===== config.mk =====
export PLATFORM = ihp-sg13g2
export DESIGN_NAME = transposed_fir_flat
export DESIGN_NICKNAME = d
export VERILOG_FILES = /design/src/rtl/transposed_fir_pkg.sv /design/src/rtl/transposed_fir_if.sv /design/src/rtl/fir_tap.sv /design/src/rtl/transposed_fir.sv /design/src/flat_wrapper.sv
export SDC_FILE = /design/constraint.sdc
export NUM_CORES = 1
export LEC_CHECK = 0
export ABC_AREA = 1
export BUFFER_PORTS_ARGS = -buffer_cell sg13g2_buf_4
export CAP_MARGIN = 5
export CELL_PAD_IN_SITES_DETAIL_PLACEMENT = 1
export CELL_PAD_IN_SITES_GLOBAL_PLACEMENT = 1
export CORE_MARGIN = 30
export CORE_UTILIZATION = 51
export CTS_CLUSTER_DIAMETER = 200
export DETAILED_ROUTE_END_ITERATION = 8
export PLACE_DENSITY_LB_ADDON = 0.1
export SLEW_MARGIN = 20
export SYNTH_ARGS = -nofsm -noshare
export SYNTH_HDL_FRONTEND = slang
export SYNTH_HIERARCHICAL = 1
export SYNTH_SLANG_ARGS = --single-unit

===== constraint.sdc =====
create_clock -name clock -period 1.7 [get_ports clock]
set_input_delay 0.34 -clock clock [delete_from_list [all_inputs] [get_ports clock]]
set_output_delay 0.34 -clock clock [all_outputs]
set_load 0.02 [all_outputs]

===== src/rtl/transposed_fir_pkg.sv =====
// Shared defaults for the transposed-form FIR: sizes, default coefficients
// and the fill-counter type used by the control logic.
package transposed_fir_pkg;

    localparam int P_FIR_ORDER     = 4;
    localparam int P_SAMPLE_SIZE   = 6;
    localparam int P_WEIGHT_SIZE   = 5;
    localparam int P_WORD_SIZE_OUT = 2 * P_SAMPLE_SIZE + 3;

    // Coefficient storage is sized for this many taps; FIR_order must stay below it.
    localparam int MAX_TAPS = 5;

    localparam logic [P_WEIGHT_SIZE-1:0] P_B0 = 5'd3;
    localparam logic [P_WEIGHT_SIZE-1:0] P_B1 = 5'd7;
    localparam logic [P_WEIGHT_SIZE-1:0] P_B2 = 5'd20;
    localparam logic [P_WEIGHT_SIZE-1:0] P_B3 = 5'd7;
    localparam logic [P_WEIGHT_SIZE-1:0] P_B4 = 5'd3;

    typedef logic [2:0] fill_cnt_t;

    function automatic fill_cnt_t fill_limit(input int fir_order);
        return fill_cnt_t'(fir_order + 1);
    endfunction

endpackage


===== src/rtl/transposed_fir_if.sv =====
// Sample-in / result-out bundle of the transposed FIR.
interface transposed_fir_if
    import transposed_fir_pkg::*;
#(
    parameter int Sample_size   = P_SAMPLE_SIZE,
    parameter int word_size_out = P_WORD_SIZE_OUT
);
    logic [Sample_size-1:0]   Sample_in;
    logic                     sample_valid;
    logic [word_size_out-1:0] FIR_out;
    logic                     out_valid;
    logic                     filled;

    modport master (
        output Sample_in,
        output sample_valid,
        input  FIR_out,
        input  out_valid,
        input  filled
    );

    modport slave (
        input  Sample_in,
        input  sample_valid,
        output FIR_out,
        output out_valid,
        output filled
    );
endinterface


===== src/rtl/fir_tap.sv =====
// One transposed-form tap: registered product of the current sample and a
// partial-sum register fed by the next tap up the chain.
module fir_tap
    import transposed_fir_pkg::*;
#(
    parameter int                     Sample_size   = P_SAMPLE_SIZE,
    parameter int                     weight_size   = P_WEIGHT_SIZE,
    parameter int                     word_size_out = P_WORD_SIZE_OUT,
    parameter logic [weight_size-1:0] coeff         = '0
) (
    input  logic                     clock,
    input  logic                     reset,
    input  logic                     sample_valid,
    input  logic                     prod_valid,
    input  logic [Sample_size-1:0]   sample_in,
    input  logic [word_size_out-1:0] sum_in,
    output logic [word_size_out-1:0] sum_out
);
    localparam int PROD_W = Sample_size + weight_size;

    logic [PROD_W-1:0] prod;

    // Both registers hold while their stage is idle, so input gaps never
    // inject zero samples into the chain.
    always_ff @(posedge clock or negedge reset) begin
        if (!reset) begin
            prod    <= '0;
            sum_out <= '0;
        end else begin
            if (sample_valid)
                prod <= PROD_W'(sample_in) * PROD_W'(coeff);
            if (prod_valid)
                sum_out <= word_size_out'(prod) + sum_in;
        end
    end
endmodule


===== src/rtl/transposed_fir.sv =====
// Transposed direct-form FIR: every tap multiplies the newest accepted sample,
// delays live in the adder chain, results emerge two edges after acceptance.
module transposed_fir
    import transposed_fir_pkg::*;
#(
    parameter int                     FIR_order     = P_FIR_ORDER,
    parameter int                     Sample_size   = P_SAMPLE_SIZE,
    parameter int                     weight_size   = P_WEIGHT_SIZE,
    parameter int                     word_size_out = 2 * Sample_size + 3,
    parameter logic [weight_size-1:0] b0            = weight_size'(P_B0),
    parameter logic [weight_size-1:0] b1            = weight_size'(P_B1),
    parameter logic [weight_size-1:0] b2            = weight_size'(P_B2),
    parameter logic [weight_size-1:0] b3            = weight_size'(P_B3),
    parameter logic [weight_size-1:0] b4            = weight_size'(P_B4)
) (
    input  logic             clock,
    input  logic             reset,
    transposed_fir_if.slave  bus
);
    localparam int                     TAPS     = FIR_order + 1;
    localparam fill_cnt_t              FILL_MAX = fill_limit(FIR_order);
    localparam logic [weight_size-1:0] COEF [MAX_TAPS] = '{b0, b1, b2, b3, b4};

    logic                     prod_valid;
    logic                     out_valid;
    logic                     filled;
    fill_cnt_t                fill_cnt;
    logic [word_size_out-1:0] sum [0:TAPS];

    always_ff @(posedge clock or negedge reset) begin
        if (!reset) begin
            prod_valid <= 1'b0;
            out_valid  <= 1'b0;
            fill_cnt   <= '0;
            filled     <= 1'b0;
        end else begin
            prod_valid <= bus.sample_valid;
            out_valid  <= prod_valid;
            if (bus.sample_valid && (fill_cnt != FILL_MAX)) begin
                fill_cnt <= fill_cnt + 3'd1;
                filled   <= ((fill_cnt + 3'd1) == FILL_MAX);
            end
        end
    end

    // The highest tap has no upstream partial sum; tap 0's register is the output.
    assign sum[TAPS] = '0;

    for (genvar k = 0; k < TAPS; k++) begin : g_tap
        fir_tap #(
            .Sample_size  (Sample_size),
            .weight_size  (weight_size),
            .word_size_out(word_size_out),
            .coeff        (COEF[k])
        ) u_tap (
            .clock       (clock),
            .reset       (reset),
            .sample_valid(bus.sample_valid),
            .prod_valid  (prod_valid),
            .sample_in   (bus.Sample_in),
            .sum_in      (sum[k+1]),
            .sum_out     (sum[k])
        );
    end

    assign bus.FIR_out   = sum[0];
    assign bus.out_valid = out_valid;
    assign bus.filled    = filled;
endmodule


===== src/flat_wrapper.sv =====
// flat-port wrapper written by rule: the top's interface ports become plain ports
module transposed_fir_flat import transposed_fir_pkg::*;
#(
    parameter int                     FIR_order     = P_FIR_ORDER,
    parameter int                     Sample_size   = P_SAMPLE_SIZE,
    parameter int                     weight_size   = P_WEIGHT_SIZE,
    parameter int                     word_size_out = 2 * Sample_size + 3,
    parameter logic [weight_size-1:0] b0            = weight_size'(P_B0),
    parameter logic [weight_size-1:0] b1            = weight_size'(P_B1),
    parameter logic [weight_size-1:0] b2            = weight_size'(P_B2),
    parameter logic [weight_size-1:0] b3            = weight_size'(P_B3),
    parameter logic [weight_size-1:0] b4            = weight_size'(P_B4)
)
  (clock, reset, bus_Sample_in, bus_sample_valid, bus_FIR_out, bus_out_valid, bus_filled);
  transposed_fir_if #(.Sample_size(Sample_size), .word_size_out(word_size_out)) bus_i ();
  input  logic clock;
  input  logic reset;
  input wire logic [$bits(bus_i.Sample_in)-1:0] bus_Sample_in;
  input wire logic [$bits(bus_i.sample_valid)-1:0] bus_sample_valid;
  output wire logic [$bits(bus_i.FIR_out)-1:0] bus_FIR_out;
  output wire logic [$bits(bus_i.out_valid)-1:0] bus_out_valid;
  output wire logic [$bits(bus_i.filled)-1:0] bus_filled;
  assign bus_i.Sample_in = bus_Sample_in;
  assign bus_i.sample_valid = bus_sample_valid;
  assign bus_FIR_out = bus_i.FIR_out;
  assign bus_out_valid = bus_i.out_valid;
  assign bus_filled = bus_i.filled;
  transposed_fir #(.FIR_order(FIR_order), .Sample_size(Sample_size), .weight_size(weight_size), .word_size_out(word_size_out), .b0(b0), .b1(b1), .b2(b2), .b3(b3), .b4(b4)) u_core (.clock(clock), .reset(reset), .bus(bus_i));
endmodule

==> results of run 1 <==
## how the worst max path moves through the flow
stage | from | endpoint | slack, ps | depth (start not counted)
floorplan | u_core/g_tap[4].u_tap/sum_out[0] | u_core/g_tap[3].u_tap/sum_out[11] | 410 | 16
global placement | bus_Sample_in[3] | u_core/g_tap[0].u_tap/prod[6] | 140 | 11
detailed placement | bus_Sample_in[2] | u_core/g_tap[1].u_tap/prod[6] | 90 | 13
CTS | u_core/g_tap[2].u_tap/sum_out[0] | u_core/g_tap[1].u_tap/sum_out[14] | 120 | 16
global route | u_core/g_tap[3].u_tap/prod[0] | u_core/g_tap[3].u_tap/sum_out[14] | 2 | 16
finish | u_core/g_tap[1].u_tap/sum_out[0] | u_core/g_tap[0].u_tap/sum_out[13] | 160 | 12
## cell usage in the layout (no fill, tap or decap), types with 2 or more instances in the layout
cell      instances
buf_16           16
nor3_1            5
nand2b_2          3
nand2_1         185
nor2b_1          11
nand3_1          43
tielo            33
or2_2            10
nand4_1          13
inv_2             2
nand2b_1         27
a21oi_1          92
nand3b_1          4
buf_1            75
xor2_1           40
nand2_2          41
nor2b_2           2
buf_8            33
a21oi_2           2
xnor2_1          51
a22oi_1           5
mux2_1            6
dfrbpq_1        123
buf_2            10
nor2_2            4
o21ai_1          52
and2_1            2
buf_4            26
a21o_1            3
inv_1            94
nor2_1          111
## logic make-up (layout without fill, tap and decap cells)
group / Yosys count / count (layout) / synth area share
and+or+nand+nor: 461 / 461 / 0.282
AOI/OAI and AO/OA: 154 / 154 / 0.106
DFF: 124 / 124 / 0.451
buffers and inverters: 113 / 256 / 0.0543
xor gates and xnor gates: 91 / 91 / 0.0980
muxes: 6 / 6 / 0.00808
other: 1 / 33 / 0.000539
## worst max-delay path: stages (launching register included)
cell      delay (ps)
dfrbpq_1         200
nand2_2           80
o21ai_1          170
nand2_2           80
nand3_1           60
nand3_1          130
nand2_2           60
nand3_1          180
a21oi_2          180
nand2_2           90
nand2b_2          40
nand3_1           90
o21ai_1           60
## cell type report
| cell class | instances | area share |
|---|---|---|
| multi-input cells | 712 | 0.416 |
| flip-flops and latches | 124 | 0.379 |
| clock buffers | 49 | 0.0939 |
| repair buffers | 111 | 0.0632 |
| inverters | 92 | 0.0315 |
| tie cells | 33 | 0.0149 |
| clock inverters | 4 | 0.00136 |
## report_power, final
part	total (mW)	internal, mW	switching [mW]
clock network	3.91	2.79	1.12
registers	5.37	4.98	0.391
logic	2.73	1.18	1.55
total	12.0	8.95	3.06
## flip-flops by register name, summed over array words and instances (netlist names)
register,flops
u_core/g_tap.u_tap/sum_out,75
u_core/g_tap.u_tap/prod,43
u_core/fill_cnt,3
u_core/bus.filled,1
u_core/bus.out_valid,1
u_core/prod_valid,1
## metal layers
layer	vias up	GRT usage	wire length (um)
Metal5	-	0	0
Metal4	0	0.000267	308
Metal3	46	0.0974	9590
Metal2	2871	0.199	15600
Metal1	3474	-	-
## repair_timing
| item | CTS | global route |
|---|---|---|
| setup endpoints to repair | 0 | 3 |
| setup buffers | 0 | 3 |
| resized for setup | 0 | 1 |
| hold buffers | 0 | 0 |
## metrics by stage
stage	utilization	instances	total power [mW]
2_1_floorplan	-	982	7.29
3_3_place_gp	0.562	1069	7.96
3_5_place_dp	0.562	1069	8.07
4_1_cts	0.621	1122	12.1
5_1_grt	0.622	1125	12.6
6_report	0.622	1125	12.0
==> results.json, run 1 <==
{
  "leakagePower_nw": 595,
  "synth.avg_cell_area_um2": 14.2,
  "core_mm2": 0.0258,
  "final-seq-area_mm2": 0.00608,
  "start_kind": "register",
  "setup_tns_ps": 0,
  "clock_latency_ps": 370,
  "worst_setup_path_end_kind": "register",
  "drcViolationCount": 0,
  "max_freq_mhz": 649,
  "cts_buffers": 49,
  "grt_usage": 0.0714,
  "hpwl_um": 19100,
  "viasPerCell": 5.68,
  "max_cap_viol_count": 0,
  "fillers": 1771,
  "grt_max_degree": 17,
  "clk_path_buf_depth": 3,
  "ys_top_cells_by_count": "nand2_1 (185), dfrbpq_1 (124), nor2_1 (111)",
  "drv_slew": 0,
  "clk_pin_slew_ps": 20,
  "areaGrowthSynthToFinish_pct": 18.9,
  "via_count": 6391,
  "critPathArrivalTime_ps": 1780,
  "placed_area_mm2": 0.0145,
  "setup_slack_ps": 159,
  "worst_slew_pin_slew_ps": 240,
  "setup_viol": 0,
  "dp_worst_setup_slack_ps": 92.2,
  "synth_area_mm2": 0.0135,
  "routedWlPerCell_um": 22.6,
  "status": "complete, but fails checks",
  "drtIter0Drc": 233,
  "fin_area_mm2": 0.0160,
  "power_density_mw_per_mm2": 750,
  "drive_gt1_frac": 0.133,
  "synthTopCellsByArea": "dfrbpq_1 (45%), nand2_1 (10%), a21oi_1 (6.2%), nor2_1 (6.0%), xnor2_1 (5.5%)",
  "chipWidth_um": 223,
  "synth_cell_types": 30,
  "drv_fanout": 1,
  "rsz0062_at_grt": "no",
  "ant_nets": 0,
  "timing.hold.ws_ps": 189,
  "yosys_warnings": 9,
  "synth_ff_type": "dfrbpq_1",
  "grt_pass1_vias": 6809,
  "reg2reg_from": "u_core/g_tap[1].u_tap/sum_out[0]",
  "required_ps": 1940,
  "grt-ovfl-total": 0,
  "vdd_drop_max_uv": 18100,
  "skew_ps": 8.79,
  "multi_input_area_mm2": 0.00666,
  "antenna_cells": 0,
  "violations": "max-fanout violations",
  "rr_endpoint": "u_core/g_tap[0].u_tap/sum_out[13]",
  "drt_first_pass_iters": 4,
  "layout.nets": 1132,
  "synth_top_area_frac": 0.451,
  "antenna_found_initial": 0,
  "finalCritPeriodShare": 0.906,
  "cts_sinks": 124,
  "ctsRootBufferMaster": "buf_8",
  "row_count": 42,
  "yosysMostFrequentCell": "nand2_1",
  "yosysSeqAreaShare": 0.451,
  "max_slew_margin": 0.904,
  "crit_type": "register to register",
  "fin_crit_ps": 1540,
  "port_buffers": 25,
  "dieArea_mm2": 0.0495,
  "hold_class": "input port to async pin",
  "finalWirelength_um": 25500,
  "start_util": 0.523,
  "ioPinCount": 26,
  "worst-r2r-setup-slack_ps": 160,
  "grt_pass1_wl_um": 41600,
  "place.gp.congestion": 0.481,
  "h-tree-depth": 5,
  "synthCells": 950,
  "r2r_cells": 12,
  "ys_ff_latch": 124,
  "dieHeight_um": 223,
  "crit_path_max_fanout": 5,
  "hold_viol_final": 0,
  "yosys.area.top_type": "dfrbpq_1",
  "tritoncts": "done",
  "tap_cells": 0
}
Power figures use the tool's default switching activity.
==> inputs of run 2 (changes only) <==
--- a/config.mk
+++ b/config.mk
@@ -14,7 +14,7 @@
 export CORE_UTILIZATION = 51
 export CTS_CLUSTER_DIAMETER = 200
 export DETAILED_ROUTE_END_ITERATION = 8
-export PLACE_DENSITY_LB_ADDON = 0.1
+export PLACE_DENSITY = 0.92
 export SLEW_MARGIN = 20
 export SYNTH_ARGS = -nofsm -noshare
 export SYNTH_HDL_FRONTEND = slang
==> results.json, run 2 (synthesis gave the netlist of run 1 again) <==
{
  "cts_sinks": 124,
  "worst_setup_path_end_kind": "register",
  "power_density_mw_per_mm2": 753,
  "crit_path_start": "u_core/g_tap[3].u_tap/prod[0]",
  "use_metal2": 0.202,
  "ioPinCount": 26,
  "placedCellCount": 1062,
  "finalWirelength_um": 26400,
  "dp_worst_setup_slack_ps": 119,
  "start_kind": "register",
  "worstSetupPathDepth": 16,
  "port_buffers": 25,
  "critical_path_buf_inv_count": 0,
  "finalCritPeriodShare": 0.941,
  "final_common_cell": "nand2_1",
  "top_usage_layer": "Metal2",
  "drtIter0Drc": 324,
  "areaGrowthSynthToFinish_pct": 18.7,
  "regMostFlops": "u_core/g_tap.u_tap/sum_out",
  "drt_first_pass_iters": 4,
  "hold_buffers": 0,
  "slowest_stage": "dfrbpq_1",
  "tap_cells": 0,
  "top_regs": "u_core/g_tap.u_tap/sum_out: 75 flops, u_core/g_tap.u_tap/prod: 43 flops, u_core/fill_cnt: 3 flops",
  "antenna_cells": 0,
  "max_slew_margin": 0.894,
  "clk_pin_slew_ps": 20,
  "drv_fanout": 1,
  "hold_viol_final": 0,
  "grt_pass1_wl_um": 42300,
  "stdcell_count": 1124,
  "reg2reg_from": "u_core/g_tap[3].u_tap/prod[0]",
  "skew_ps": 6.78,
  "drive_gt1_frac": 0.128,
  "setup_slack_ps": 101,
  "dieHeight_um": 223,
  "row_count": 42,
  "worst_slew_pin_slew_ps": 265,
  "fin_crit_ps": 1600,
  "final_cell_mix": "nand2_1 (185), dfrbpq_1 (124), nor2_1 (111)",
  "ctsResizeCount": 0,
  "dieArea_mm2": 0.0495,
  "rr_endpoint": "u_core/g_tap[3].u_tap/sum_out[13]",
  "grt_use_metal3": 0.0986,
  "hpwl_um": 18100,
  "crit_top_cell": "nand2_2",
  "largest_reg_flops": 75,
  "hold_class": "input port to register",
  "drv_slew": 0,
  "via_count": 6538,
  "crit_path_max_fanout": 7,
  "leakagePower_nw": 583,
  "ctsRootBufferMaster": "buf_8",
  "setup_viol": 0,
  "path_cells": "nand2_2, o21ai_1, nand2_1, nand2_2, nand2_2, nand2_2, nand2_2, nand2_2, nand2_2, nand2_2, nand3_1, nand2_2, nand3_1, nand2_1, nand3_1, nand2_1",
  "r2r_cells": 16,
  "violations": "max-fanout violations",
  "grt_use_metal4": 0.00303,
  "ant_nets": 0,
  "drcViolationCount": 0,
  "critPathArrivalTime_ps": 1840,
  "required_ps": 1940,
  "place.gp.congestion": 0.495,
  "max_cap_viol_count": 0,
  "grt_max_degree": 17,
  "cts_buffers": 49,
  "worst-r2r-setup-slack_ps": 100,
  "max_stage_delay_ps": 220,
  "clock_latency_ps": 370,
  "crit_type": "register to register",
  "crit_family": "simple AND/OR/NAND/NOR gates",
  "grt_usage": 0.0731,
  "routedWlPerCell_um": 23.5,
  "core_mm2": 0.0258,
  "antenna_found_initial": 0,
  "layout.nets": 1131,
  "max_freq_mhz": 625,
  "h-tree-depth": 5,
  "viasPerCell": 5.82,
  "status": "complete, but fails checks",
  "endpoint": "u_core/g_tap[3].u_tap/sum_out[13]",
  "clk_path_buf_depth": 3,
  "grt-ovfl-total": 0,
  "vdd_drop_max_uv": 10900,
  "grt_pass1_vias": 6651,
  "tritoncts": "done",
  "start_util": 0.523,
  "chipWidth_um": 223
}
[run 2: changes by cell type in the layout (fill, tap and decap cells not counted)]
cell,before,now
buf_1,75,79
buf_2,10,6
buf_4,26,25
dfrbpq_1,123,124
dfrbpq_2,1,0
[run 2: layer usage]
layer / routed length, um / up-vias / part of all wire
Metal1: - / 3456 / -
Metal2: 15900 / 2953 / 0.60
Metal3: 9650 / 129 / 0.37
Metal4: 880 / 0 / 0.033
Metal5: 0 / - / 0
[run 2: how the worst min path moves through the flow]
| stage | startpoint | end | slack, ps | cells after the start |
|---|---|---|---|---|
| CTS | bus_Sample_in[3] | u_core/g_tap[3].u_tap/prod[3] | 230 | 3 |
| global route | bus_Sample_in[3] | u_core/g_tap[3].u_tap/prod[3] | 220 | 3 |
| finish | bus_Sample_in[3] | u_core/g_tap[3].u_tap/prod[3] | 240 | 3 |
| floorplan | u_core/g_tap[3].u_tap/sum_out[0] | u_core/g_tap[3].u_tap/sum_out[0] | 270 | 2 |
| global placement | u_core/bus.filled | u_core/bus.filled | 270 | 2 |
| detailed placement | u_core/bus.filled | u_core/bus.filled | 280 | 2 |
[run 2: worst register-to-register path, delay by kind of cell, from the launching register on]
kind	cells	stage delay, ps
simple gates	15	1130
compound gates	1	120
flops	1	220
[run 2: final cells by class]
cell class,instances,area (um^2)
clock buffer,49,1500
clock inverter,4,21.8
fill,1795,9760
inverter,92,504
multi-input combinational,712,6660
sequential,124,6070
tie,33,240
timing repair buffer,110,991
[run 2: where the power goes]
group | switching, mW | internal, mW
Clock | 1.12 | 2.79
Combinational | 1.56 | 1.19
Sequential | 0.397 | 4.98
Total | 3.08 | 8.96
[run 2: stage by stage]
step                      TNS, ps  area [um^2]  utilization  power, mW  hold slack [ps]
final                           0        16000        0.621       12.0              238
after global routing        -69.9        16000        0.621       12.6              223
after CTS                       0        15900        0.619       12.1              230
after detailed placement        0        14400        0.559       8.04              280
after global placement          0        14400        0.559       7.90              275
after floorplan                 0        13700            -       7.29              268
[run 2: repair_timing]
item,CTS,global route
hold endpoints to repair,0,0
setup buffers,0,9
endpoints found under the setup margin,0,8
